<file path="src/rtl/link_init_fsm.sv">
// link_init_fsm: host magic / ID reply / sample-rate handshake that gates the
// FTDI byte stream over to the sample datapath once a supported rate is agreed.
module link_init_fsm #(
    parameter int                     MAGIC_LEN   = 3,
    parameter logic [8*MAGIC_LEN-1:0] MAGIC       = "UTN",
    parameter int                     REPLY_LEN   = 5,
    parameter logic [8*REPLY_LEN-1:0] REPLY       = "UTNv2",
    parameter logic [23:0]            TIMEOUT_CYC = 24'd12_000_000
) (
    input  logic        clk,
    input  logic        rst,
    input  logic [7:0]  rx_data,
    input  logic        rx_valid,
    output logic        rx_ready,
    output logic [7:0]  tx_data,
    output logic        tx_valid,
    input  logic        tx_ready,
    input  logic        rearm,
    output logic        init_rdy,
    output logic [2:0]  rate_sel,
    output logic [15:0] rate_hz,
    output logic        timeout
);
    typedef enum logic [2:0] {HUNT, ID, RATE, CHECK, ACK, READY} state_t;
    localparam logic [127:0] RATE_TBL = {16'd8000, 16'd11025, 16'd16000, 16'd22050,
                                         16'd24000, 16'd32000, 16'd44100, 16'd48000};
    // Byte i of a string of len bytes whose first byte sits in the MSBs.
    function automatic logic [7:0] pick(input logic [63:0] s, input int len, input int i);
        return 8'(s >> (8 * (len - 1 - i)));
    endfunction
    state_t      r_state, w_state;
    logic [2:0]  r_idx, w_idx;
    logic [15:0] r_samp, w_samp;
    logic        r_ack_err, w_ack_err;
    logic [23:0] r_cnt, w_cnt;
    logic [7:0]  r_tx_data, w_tx_data;
    logic        r_tx_valid, w_tx_valid;
    logic        r_rx_ready, w_rx_ready;
    logic        r_init_rdy, w_init_rdy;
    logic [2:0]  r_rate_sel, w_rate_sel;
    logic [15:0] r_rate_hz, w_rate_hz;
    logic        r_timeout, w_timeout;
    logic        w_rx_xfer, w_tx_xfer, w_xfer, w_hit;
    logic [2:0]  w_hit_sel;
    logic [63:0] w_ack_str;
    assign rx_ready = r_rx_ready;
    assign tx_data  = r_tx_data;
    assign tx_valid = r_tx_valid;
    assign init_rdy = r_init_rdy;
    assign rate_sel = r_rate_sel;
    assign rate_hz  = r_rate_hz;
    assign timeout  = r_timeout;
    assign w_rx_xfer = rx_valid && r_rx_ready;
    assign w_tx_xfer = r_tx_valid && tx_ready;
    assign w_xfer    = w_rx_xfer || w_tx_xfer;
    assign w_ack_str = r_ack_err ? 64'("ERR") : 64'("OK");
    always_comb begin
        w_hit     = 1'b0;
        w_hit_sel = 3'd0;
        for (int i = 0; i < 8; i++) begin
            if (r_samp == RATE_TBL[16*i +: 16]) begin
                w_hit     = 1'b1;
                w_hit_sel = 3'(i);
            end
        end
    end
    always_ff @(posedge clk) begin
        if (rst) begin
            r_state    <= HUNT;
            r_idx      <= '0;
            r_samp     <= '0;
            r_ack_err  <= 1'b0;
            r_cnt      <= '0;
            r_tx_data  <= '0;
            r_tx_valid <= 1'b0;
            r_rx_ready <= 1'b0;
            r_init_rdy <= 1'b0;
            r_rate_sel <= '0;
            r_rate_hz  <= '0;
            r_timeout  <= 1'b0;
        end else begin
            r_state    <= w_state;
            r_idx      <= w_idx;
            r_samp     <= w_samp;
            r_ack_err  <= w_ack_err;
            r_cnt      <= w_cnt;
            r_tx_data  <= w_tx_data;
            r_tx_valid <= w_tx_valid;
            r_rx_ready <= w_rx_ready;
            r_init_rdy <= w_init_rdy;
            r_rate_sel <= w_rate_sel;
            r_rate_hz  <= w_rate_hz;
            r_timeout  <= w_timeout;
        end
    end
    always_comb begin
        w_state    = r_state;
        w_idx      = r_idx;
        w_samp     = r_samp;
        w_ack_err  = r_ack_err;
        w_cnt      = (w_xfer || r_state == HUNT || r_state == READY) ? 24'd0 : r_cnt + 24'd1;
        w_tx_data  = r_tx_data;
        w_tx_valid = r_tx_valid;
        w_rx_ready = r_rx_ready;
        w_init_rdy = r_init_rdy;
        w_rate_sel = r_rate_sel;
        w_rate_hz  = r_rate_hz;
        w_timeout  = 1'b0;
        case (r_state)
            HUNT: begin
                w_rx_ready = 1'b1;
                w_tx_valid = 1'b0;
                if (w_rx_xfer) begin
                    if (rx_data != pick(64'(MAGIC), MAGIC_LEN, int'(r_idx)))
                        w_idx = (rx_data == pick(64'(MAGIC), MAGIC_LEN, 0)) ? 3'd1 : 3'd0;
                    else if (int'(r_idx) != MAGIC_LEN - 1)
                        w_idx = r_idx + 3'd1;
                    else begin
                        w_state    = ID;
                        w_idx      = 3'd0;
                        w_rx_ready = 1'b0;
                        w_tx_valid = 1'b1;
                        w_tx_data  = pick(64'(REPLY), REPLY_LEN, 0);
                    end
                end
            end
            ID: begin
                if (w_tx_xfer) begin
                    if (int'(r_idx) != REPLY_LEN - 1) begin
                        w_idx     = r_idx + 3'd1;
                        w_tx_data = pick(64'(REPLY), REPLY_LEN, int'(r_idx) + 1);
                    end else begin
                        w_state    = RATE;
                        w_idx      = 3'd0;
                        w_tx_valid = 1'b0;
                        w_rx_ready = 1'b1;
                    end
                end
            end
            RATE: begin
                if (w_rx_xfer) begin
                    if (r_idx == 3'd0) begin
                        w_samp[7:0] = rx_data;
                        w_idx       = 3'd1;
                    end else begin
                        w_samp[15:8] = rx_data;
                        w_state      = CHECK;
                        w_idx        = 3'd0;
                        w_rx_ready   = 1'b0;
                    end
                end
            end
            CHECK: begin
                w_state    = ACK;
                w_idx      = 3'd0;
                w_ack_err  = !w_hit;
                w_tx_valid = 1'b1;
                w_tx_data  = w_hit ? "O" : "E";
                w_rate_sel = w_hit ? w_hit_sel : r_rate_sel;
                w_rate_hz  = w_hit ? r_samp : r_rate_hz;
            end
            ACK: begin
                if (w_tx_xfer) begin
                    if (int'(r_idx) != (r_ack_err ? 2 : 1)) begin
                        w_idx     = r_idx + 3'd1;
                        w_tx_data = pick(w_ack_str, r_ack_err ? 3 : 2, int'(r_idx) + 1);
                    end else begin
                        w_state    = r_ack_err ? HUNT : READY;
                        w_idx      = 3'd0;
                        w_tx_valid = 1'b0;
                        w_rx_ready = r_ack_err;
                        w_init_rdy = !r_ack_err;
                    end
                end
            end
            READY: begin
                w_rx_ready = 1'b0;
                w_tx_valid = 1'b0;
                if (rearm) begin
                    w_state    = HUNT;
                    w_idx      = 3'd0;
                    w_init_rdy = 1'b0;
                    w_rx_ready = 1'b1;
                end
            end
            default: w_state = HUNT;
        endcase
        // A transfer in the same cycle always wins over an expiring idle timer.
        if ((r_state == ID || r_state == RATE || r_state == ACK) && !w_xfer &&
            r_cnt >= TIMEOUT_CYC - 24'd1) begin
            w_state    = HUNT;
            w_idx      = 3'd0;
            w_samp     = '0;
            w_tx_valid = 1'b0;
            w_rx_ready = 1'b1;
            w_timeout  = 1'b1;
        end
    end
endmodule
</file>
<file path="config.mk">
export PLATFORM = asap7
export DESIGN_NAME = link_init_fsm
export DESIGN_NICKNAME = d
export VERILOG_FILES = /design/src/rtl/link_init_fsm.sv
export SDC_FILE = /design/constraint.sdc
export NUM_CORES = 1
export LEC_CHECK = 0
export BUFFER_PORTS_ARGS = -buffer_cell BUFx2_ASAP7_75t_R
export CORE_MARGIN = 0.75
export CORE_UTILIZATION = 62
export CORNER = TC
export CTS_CLUSTER_SIZE = 28
export DETAILED_ROUTE_END_ITERATION = 8
export MAX_ROUTING_LAYER = M5
export PLACE_DENSITY = 0.92
export SKIP_LAST_GASP = 1
export SLEW_MARGIN = 20
export SYNTH_ARGS = -nofsm -noshare
export SYNTH_HDL_FRONTEND = slang
export SYNTH_SLANG_ARGS = --single-unit
export TNS_END_PERCENT = 1
</file>
<file path="constraint.sdc">
# times in ps, capacitances in fF
create_clock -name clk -period 600 [get_ports clk]
set_clock_uncertainty 20 [all_clocks]
set_input_delay 150 -clock clk [delete_from_list [all_inputs] [get_ports clk]]
set_output_delay 150 -clock clk [all_outputs]
set_load 0.5 [all_outputs]
</file>
==> summary.md, run 1 <==
| Metric | Value |
|---|---|
| Status | complete, no violations |
| Diode count | 0 |
| Final WL | 1240 um |
| Peak supply drop | 2.270 mV |
| Slowest stage delay, CP | 111 ps |
| DRC | 0 |
| Fillers | 514 |
| Number of buffers added on ports | 42 |
| Main flop type after synthesis | DFFHQNx1 |
| DR WL/cell | 1.965 um |
| Worst Tran Pin Value | 182.5 ps |
| Core area | 105.8 um2 |
| First-pass GRT wire length | 2036 um |
| GRT Resource Usage Total | 14.37% |
| DR vias | 4984 |
| Critical path class | register to register |
| Worst-Skew Late Latency | 68 ps |
| Die W | 11.87 um |
| Clk sinks | 77 |
| Initial Util | 63.03% |
| Syn nets | 549 |
| Worst Path Arrival | 476 ps |
| H-tree depth | 3 |
| Clock transition at path regs | 40 ps |
| Die area | 140.9 um2 |
| Pwr/cell area | 3898 nW/um2 |
| Area growth syn-to-layout | 6.797% |
| Final Hold Viols | 0 |
| FP Rows | 38 |
| Setup crit start kind | register |
| Share of layout cells above drive strength 1 | 28.29% |
| Crit path max-delay family | compound AO/OA/AOI/OAI gates |
| Syn. warnings | 1 |
| Register area | 22.45 um2 |
| Setup_tns | 0 ps |
| Postcts setup bufs | 0 |
| Vias per inst | 7.899 |
| Routability cong. | 0.7905 |
| Crit path max fanout | 20 |
| Antenna-violating nets left | 0 |
| Global route overflow | 0 |
| Area used by multi-input combinational logic | 38.90 um2 |
| Syn Inst Count | 536 |
| 1st-iter DRT viols | 147 |
| # hold bufs at CTS | 0 |
| FMAX | 2.234 GHz |
| CTS Buf Count | 9 |
| Slew Limit Fails | 0 |
| Buffers & Inverters on Critical Path | 1 |
| NumNets Final | 563 |
| Die height | 11.87 um |
| Cts repair resizes | 0 |
| Register area share after synthesis | 33.66% |
| FFs w/ async S/R, synth | 0% |
| Tcrit/Tclk final | 74.59% |
| Final Instance Area | 71.24 um2 |
| TritonRoute pass-1 iters | 4 |
| I/O pin cnt | 44 |
| Syn Std Cell Area | 66.70 um2 |
| CTS Root Cell | BUFx2 |
| Final setup violation count | 0 |
| Leak | 0.06843 uW |
| Max-Cap Viols | 0 |
| Slowest cell on the critical path | DFFHQNx1 |
| Synth unique cells | 33 |
| Unrepaired setup endpoints after global routing | false |
| Yosys reg bits | 77 |
| M3 wire length | 568 um |
| Mean Syn Cell Area | 0.1244 um2 |
| CP cell instances | INVx1 > AND3x1 > OAI21x1 > AOI221x1 |
| Crit path required time | 629 ps |
| M4 WL post-DR | 141 um |
| Hpwl dp | 899.7 um |
| Worst slew margin | 42.96% |
| Vias in the first global route | 4373 |
| DP Area | 69.12 um2 |
| CTS tree | done |
| DRT M2 WL | 500 um |
| Clock tree buffer depth | 2 |
| Hold Crit Class | register to register |
| Largest net degree at the start of global routing | 29 |
| Period minus WS final | 447.6 ps |
| Critical Path Sink Type | register |
## area by class of cell
class                      count  area share (%)
tie                            1         0.06140
inverter                      56           3.438
sequential                    77           31.52
clock inverter                 2          0.2661
timing repair buffer          42           4.298
tap                           76           3.111
multi-input combinational    363           54.60
clock buffer                  14           2.702
## cell families (layout without fill, tap and decap cells)
kind of cell           after synthesis  in the layout  share of synthesized area (%)
AO/OA/AOI/OAI                      109            109                          22.05
XOR/XNOR                             6              6                          1.443
buffers and inverters               95            114                          7.956
flip-flops                          77             77                          33.66
other                                1              1                        0.06557
AND/OR/NAND/NOR                    248            248                          34.82
## path summary, 6_finish.rpt
path                           startpoint                 endpoint  slack, ps  depth (start not counted)
hold / removal    rate_hz[0]$_SDFFE_PP0P_  rate_hz[0]$_SDFFE_PP0P_         37                          1
setup / recovery  r_state[1]$_SDFFE_PP0P_  rate_hz[2]$_SDFFE_PP0P_        152                          4
hold reg to reg   rate_hz[0]$_SDFFE_PP0P_  rate_hz[0]$_SDFFE_PP0P_         37                          1
setup reg to reg  r_state[1]$_SDFFE_PP0P_  rate_hz[2]$_SDFFE_PP0P_        152                          4
## state kept, by name, summed over array words and instances, names as in the netlist
signal / count
rate_hz: 16
timeout: 1
tx_data: 7
r_ack_err: 1
r_idx: 3
init_rdy: 1
rx_ready: 1
tx_valid: 1
rate_sel: 3
r_cnt: 24
r_state: 3
r_samp: 16
## per-layer routing
layer | share of wire [%] | track usage (%) | vias to the layer above
M1 | - | - | 1946
M2 | 40 | 27.39 | 2610
M3 | 46 | 20.67 | 379
M4 | 11 | 2.880 | 49
M5 | 2.3 | 3.046 | 0
M6 | 0 | - | 0
M7 | 0 | - | -
## worst register-to-register path, delay by kind of cell (launching register included)
| kind | cells | stage delay (ps) |
|---|---|---|
| AO/OA/AOI/OAI | 2 | 144 |
| AND/OR/NAND/NOR | 1 | 89 |
| buffers and inverters | 1 | 64 |
| flip-flops | 1 | 111 |
## where the power goes
part / switching, uW / total [uW] / internal, uW
sequential: 0.512 / 151 / 150
combinational: 6.17 / 9.83 / 3.61
clock: 55.4 / 117 / 61.4
total: 62.1 / 278 / 215
## through the flow
step / hold WS (ps) / power, uW / cells / util, % / worst slack (ps)
6_report: 37.23 / 277.7 / 631 / 67.32 / 152.4
5_1_grt: 38.97 / 283.4 / 631 / 67.32 / 137.2
4_1_cts: 37.86 / 278.0 / 631 / 67.32 / 162.0
3_5_place_dp: 38.15 / 167.8 / 615 / 65.32 / 129.7
3_3_place_gp: 38.55 / 167.7 / 615 / 65.32 / 141.4
2_1_floorplan: 36.38 / 165.2 / 536 / - / 229.1
## layout by cell type (no fill, tap or decap), drive strengths merged, types with 3 or more instances in the layout
cell type  synthesis  routed
AND5              12      12
OR4                9       9
NAND3              3       3
OA31               3       3
AND3              50      50
OR3               22      22
OR2               14      14
OA21              11      11
NAND2             55      55
XOR2               6       6
DFFHQN            77      77
AOI211            11      11
OA211             28      28
AOI221            17      17
NOR2              13      13
OAI21             11      11
AND4              33      33
AOI21              5       5
INV               56      58
NOR3               3       3
AO21              15      15
AND2              32      32
BUF               39      56
## Yosys cell counts, types with 14 or more instances
cell | n | area [um2]
DFFHQNx1 | 77 | 22.45
INVx1 | 56 | 2.449
NAND2x1 | 55 | 4.811
AND3x1 | 50 | 4.374
BUFx2 | 38 | 2.770
AND4x1 | 33 | 3.368
AND2x2 | 31 | 2.712
OA211x2 | 28 | 3.266
OR3x1 | 21 | 1.837
AOI221x1 | 17 | 3.470
AO21x1 | 15 | 1.312
OR2x2 | 14 | 1.225
No activity file was read; power rests on OpenSTA's default activity.
==> run 2, diff against run 1 <==
- CORE_UTILIZATION: 62 -> 54
- PLACE_DENSITY: 0.92 -> 0.86
- clock period: 600 -> 380 ps (I/O delays scaled with it)
==> run 2 against run 1 <==
  * Non-clock buffer count up 29
  * Utilization down 5.3 points
  * Sequential power up 58%
  * Sequential share of layout area down 1.2 points
  * Cell count up 5.2%
  * Register-to-register slack worse by 120 ps
  * Largest power group unchanged
==> summary.md, run 2 (same netlist as run 1, synthesis figures left out) <==
| Metric | Value |
|---|---|
| Status | complete, no violations |
| Slew Limit Fails | 0 |
| Register share of total power | 53.7% |
| M3 wire length | 588 um |
| Vias per inst | 7.667 |
| Initial Util | 55.79% |
| DRC | 0 |
| Die area | 159.1 um2 |
| Clk sinks | 77 |
| Pwr/cell area | 5992 nW/um2 |
| Clock transition at path regs | 26 ps |
| Worst-Skew Late Latency | 65 ps |
| Post-route setup slack | 28.26 ps |
| Biggest register | r_cnt |
| Clock power share | 42.4% |
| CTS Buf Count | 9 |
| CTS tree | done |
| Critical path class | register to register |
| Vias in the first global route | 4682 |
| Power Total | 444.3 uW |
| DR vias | 5091 |
| Die W | 12.61 um |
| Routability cong. | 0.7269 |
| Peak supply drop | 4.457 mV |
| Final Instance Area | 74.14 um2 |
| First-pass GRT wire length | 2140 um |
| Final WL | 1292 um |
| Antenna-violating nets left | 0 |
| # placed instances | 648 |
| FP Rows | 40 |
| DP Area | 71.78 um2 |
| Setup crit start kind | register |
| Commonest non-fill, non-tap cell in the layout | DFFHQNx1 |
| GRT Resource Usage Total | 13.01% |
| Max-Cap Viols | 0 |
| Setup_tns | 0 ps |
| Switch Pwr | 102.5 uW |
| Cts repair resizes | 0 |
| Crit path required time | 413 ps |
| Period minus WS final | 351.7 ps |
| Cell-internal power | 341.7 uW |
| Final Hold Viols | 0 |
| NumNets Final | 592 |
| Worst Tran Pin Value | 99.90 ps |
| Unrepaired setup endpoints after global routing | false |
| Share of layout cells above drive strength 1 | 31.85% |
| Hold Crit Class | register to register |
| Commonest cells after routing, fill and taps aside | 77 x DFFHQNx1, 56 x INVx1, 55 x NAND2x1, 50 x AND3x1, 42 x BUFx2 |
| FMAX | 2.843 GHz |
| Core area | 119.6 um2 |
| 1st-iter DRT viols | 126 |
| CTS Root Cell | BUFx4 |
| Largest register FFs | 24 |
| Crit path max fanout | 6 |
| Number of buffers added on ports | 42 |
| Cell Count, Final, Fillers Out | 664 |
| Tcrit/Tclk final | 92.56% |
| Die height | 12.61 um |
| Leak | 0.07424 uW |
| Final setup violation count | 0 |
| # hold bufs at CTS | 0 |
| DRT M2 WL | 521 um |
| H-tree depth | 3 |
| TritonRoute pass-1 iters | 6 |
| Clock tree buffer depth | 2 |
| Setup WS pre-CTS | 32.22 ps |
| Switching Share | 23.08% |
| I/O pin cnt | 44 |
| Critical Path Sink Type | register |
| Worst slew margin | 68.78% |
| Diode count | 0 |
| Worst Path Arrival | 384 ps |
| Global route overflow | 0 |
| Postcts setup bufs | 0 |
| M4 WL post-DR | 153 um |
| Largest net degree at the start of global routing | 27 |
| Combinational share of power | 3.8% |
| Area growth syn-to-layout | 11.15% |
| Hpwl dp | 979.9 um |
| DR WL/cell | 1.946 um |
## run 2: cell types whose count changed in the layout (fill, tap and decap cells not counted), sizes merged
| cell | previous run | this run |
|---|---|---|
| INV | 58 | 59 |
| BUF | 56 | 83 |
| CKINVDC | 0 | 1 |
## run 2: metal layers
| layer | global-route usage [%] | vias to the layer above | share of wire [%] |
|---|---|---|---|
| M1 | - | 2004 | - |
| M2 | 25.37 | 2674 | 40 |
| M3 | 18.18 | 376 | 46 |
| M4 | 2.492 | 37 | 12 |
| M5 | 2.985 | 0 | 2.2 |
| M6 | - | 0 | 0 |
| M7 | - | - | 0 |
## run 2: power by group through the flow
stage          Sequential [uW]  Combinational (uW)  Clock [uW]
6_report                   239                16.9         189
5_1_grt                    239                17.7         199
4_1_cts                    239                16.8         191
3_5_place_dp               249                16.8           0
3_3_place_gp               249                16.5           0
2_1_floorplan              249                11.9           0
## run 2: final cells by class
cell class	instances	area, um2
inverters	56	2.449
clock inverters	4	0.5978
fillers	603	45.42
tie cells	1	0.04374
multi-input cells	363	38.90
flip-flops and latches	77	22.45
well taps	80	2.333
clock buffers	12	1.764
repair buffers	71	5.599
## run 2: worst max-delay path, cell delays in order (launching register included)
cell and delay [ps]:
DFFHQNx1 68, OR5x1 52, OR3x2 44, OR5x1 54, BUFx3 26, OR3x1 35
NAND2x1 14, AND3x1 26
## run 2: final timing paths
| path | start | cells past startpoint | slack (ps) | to |
|---|---|---|---|---|
| setup / recovery | r_cnt[1]$_SDFF_PP0_ | 7 | 28 | r_cnt[21]$_SDFF_PP0_ |
| hold / removal | rate_hz[3]$_SDFFE_PP0P_ | 2 | 39 | rate_hz[3]$_SDFFE_PP0P_ |
| setup reg to reg | r_cnt[1]$_SDFF_PP0_ | 7 | 28 | r_cnt[21]$_SDFF_PP0_ |
| hold reg to reg | rate_hz[3]$_SDFFE_PP0P_ | 2 | 39 | rate_hz[3]$_SDFFE_PP0P_ |
## run 2: through the flow
stage	hold WS (ps)	util [%]
after global routing	38.67	62.01
after CTS	39.59	62.01
final	39.06	62.01
after detailed placement	39.14	60.04
after floorplan	36.38	-
after global placement	38.65	60.04
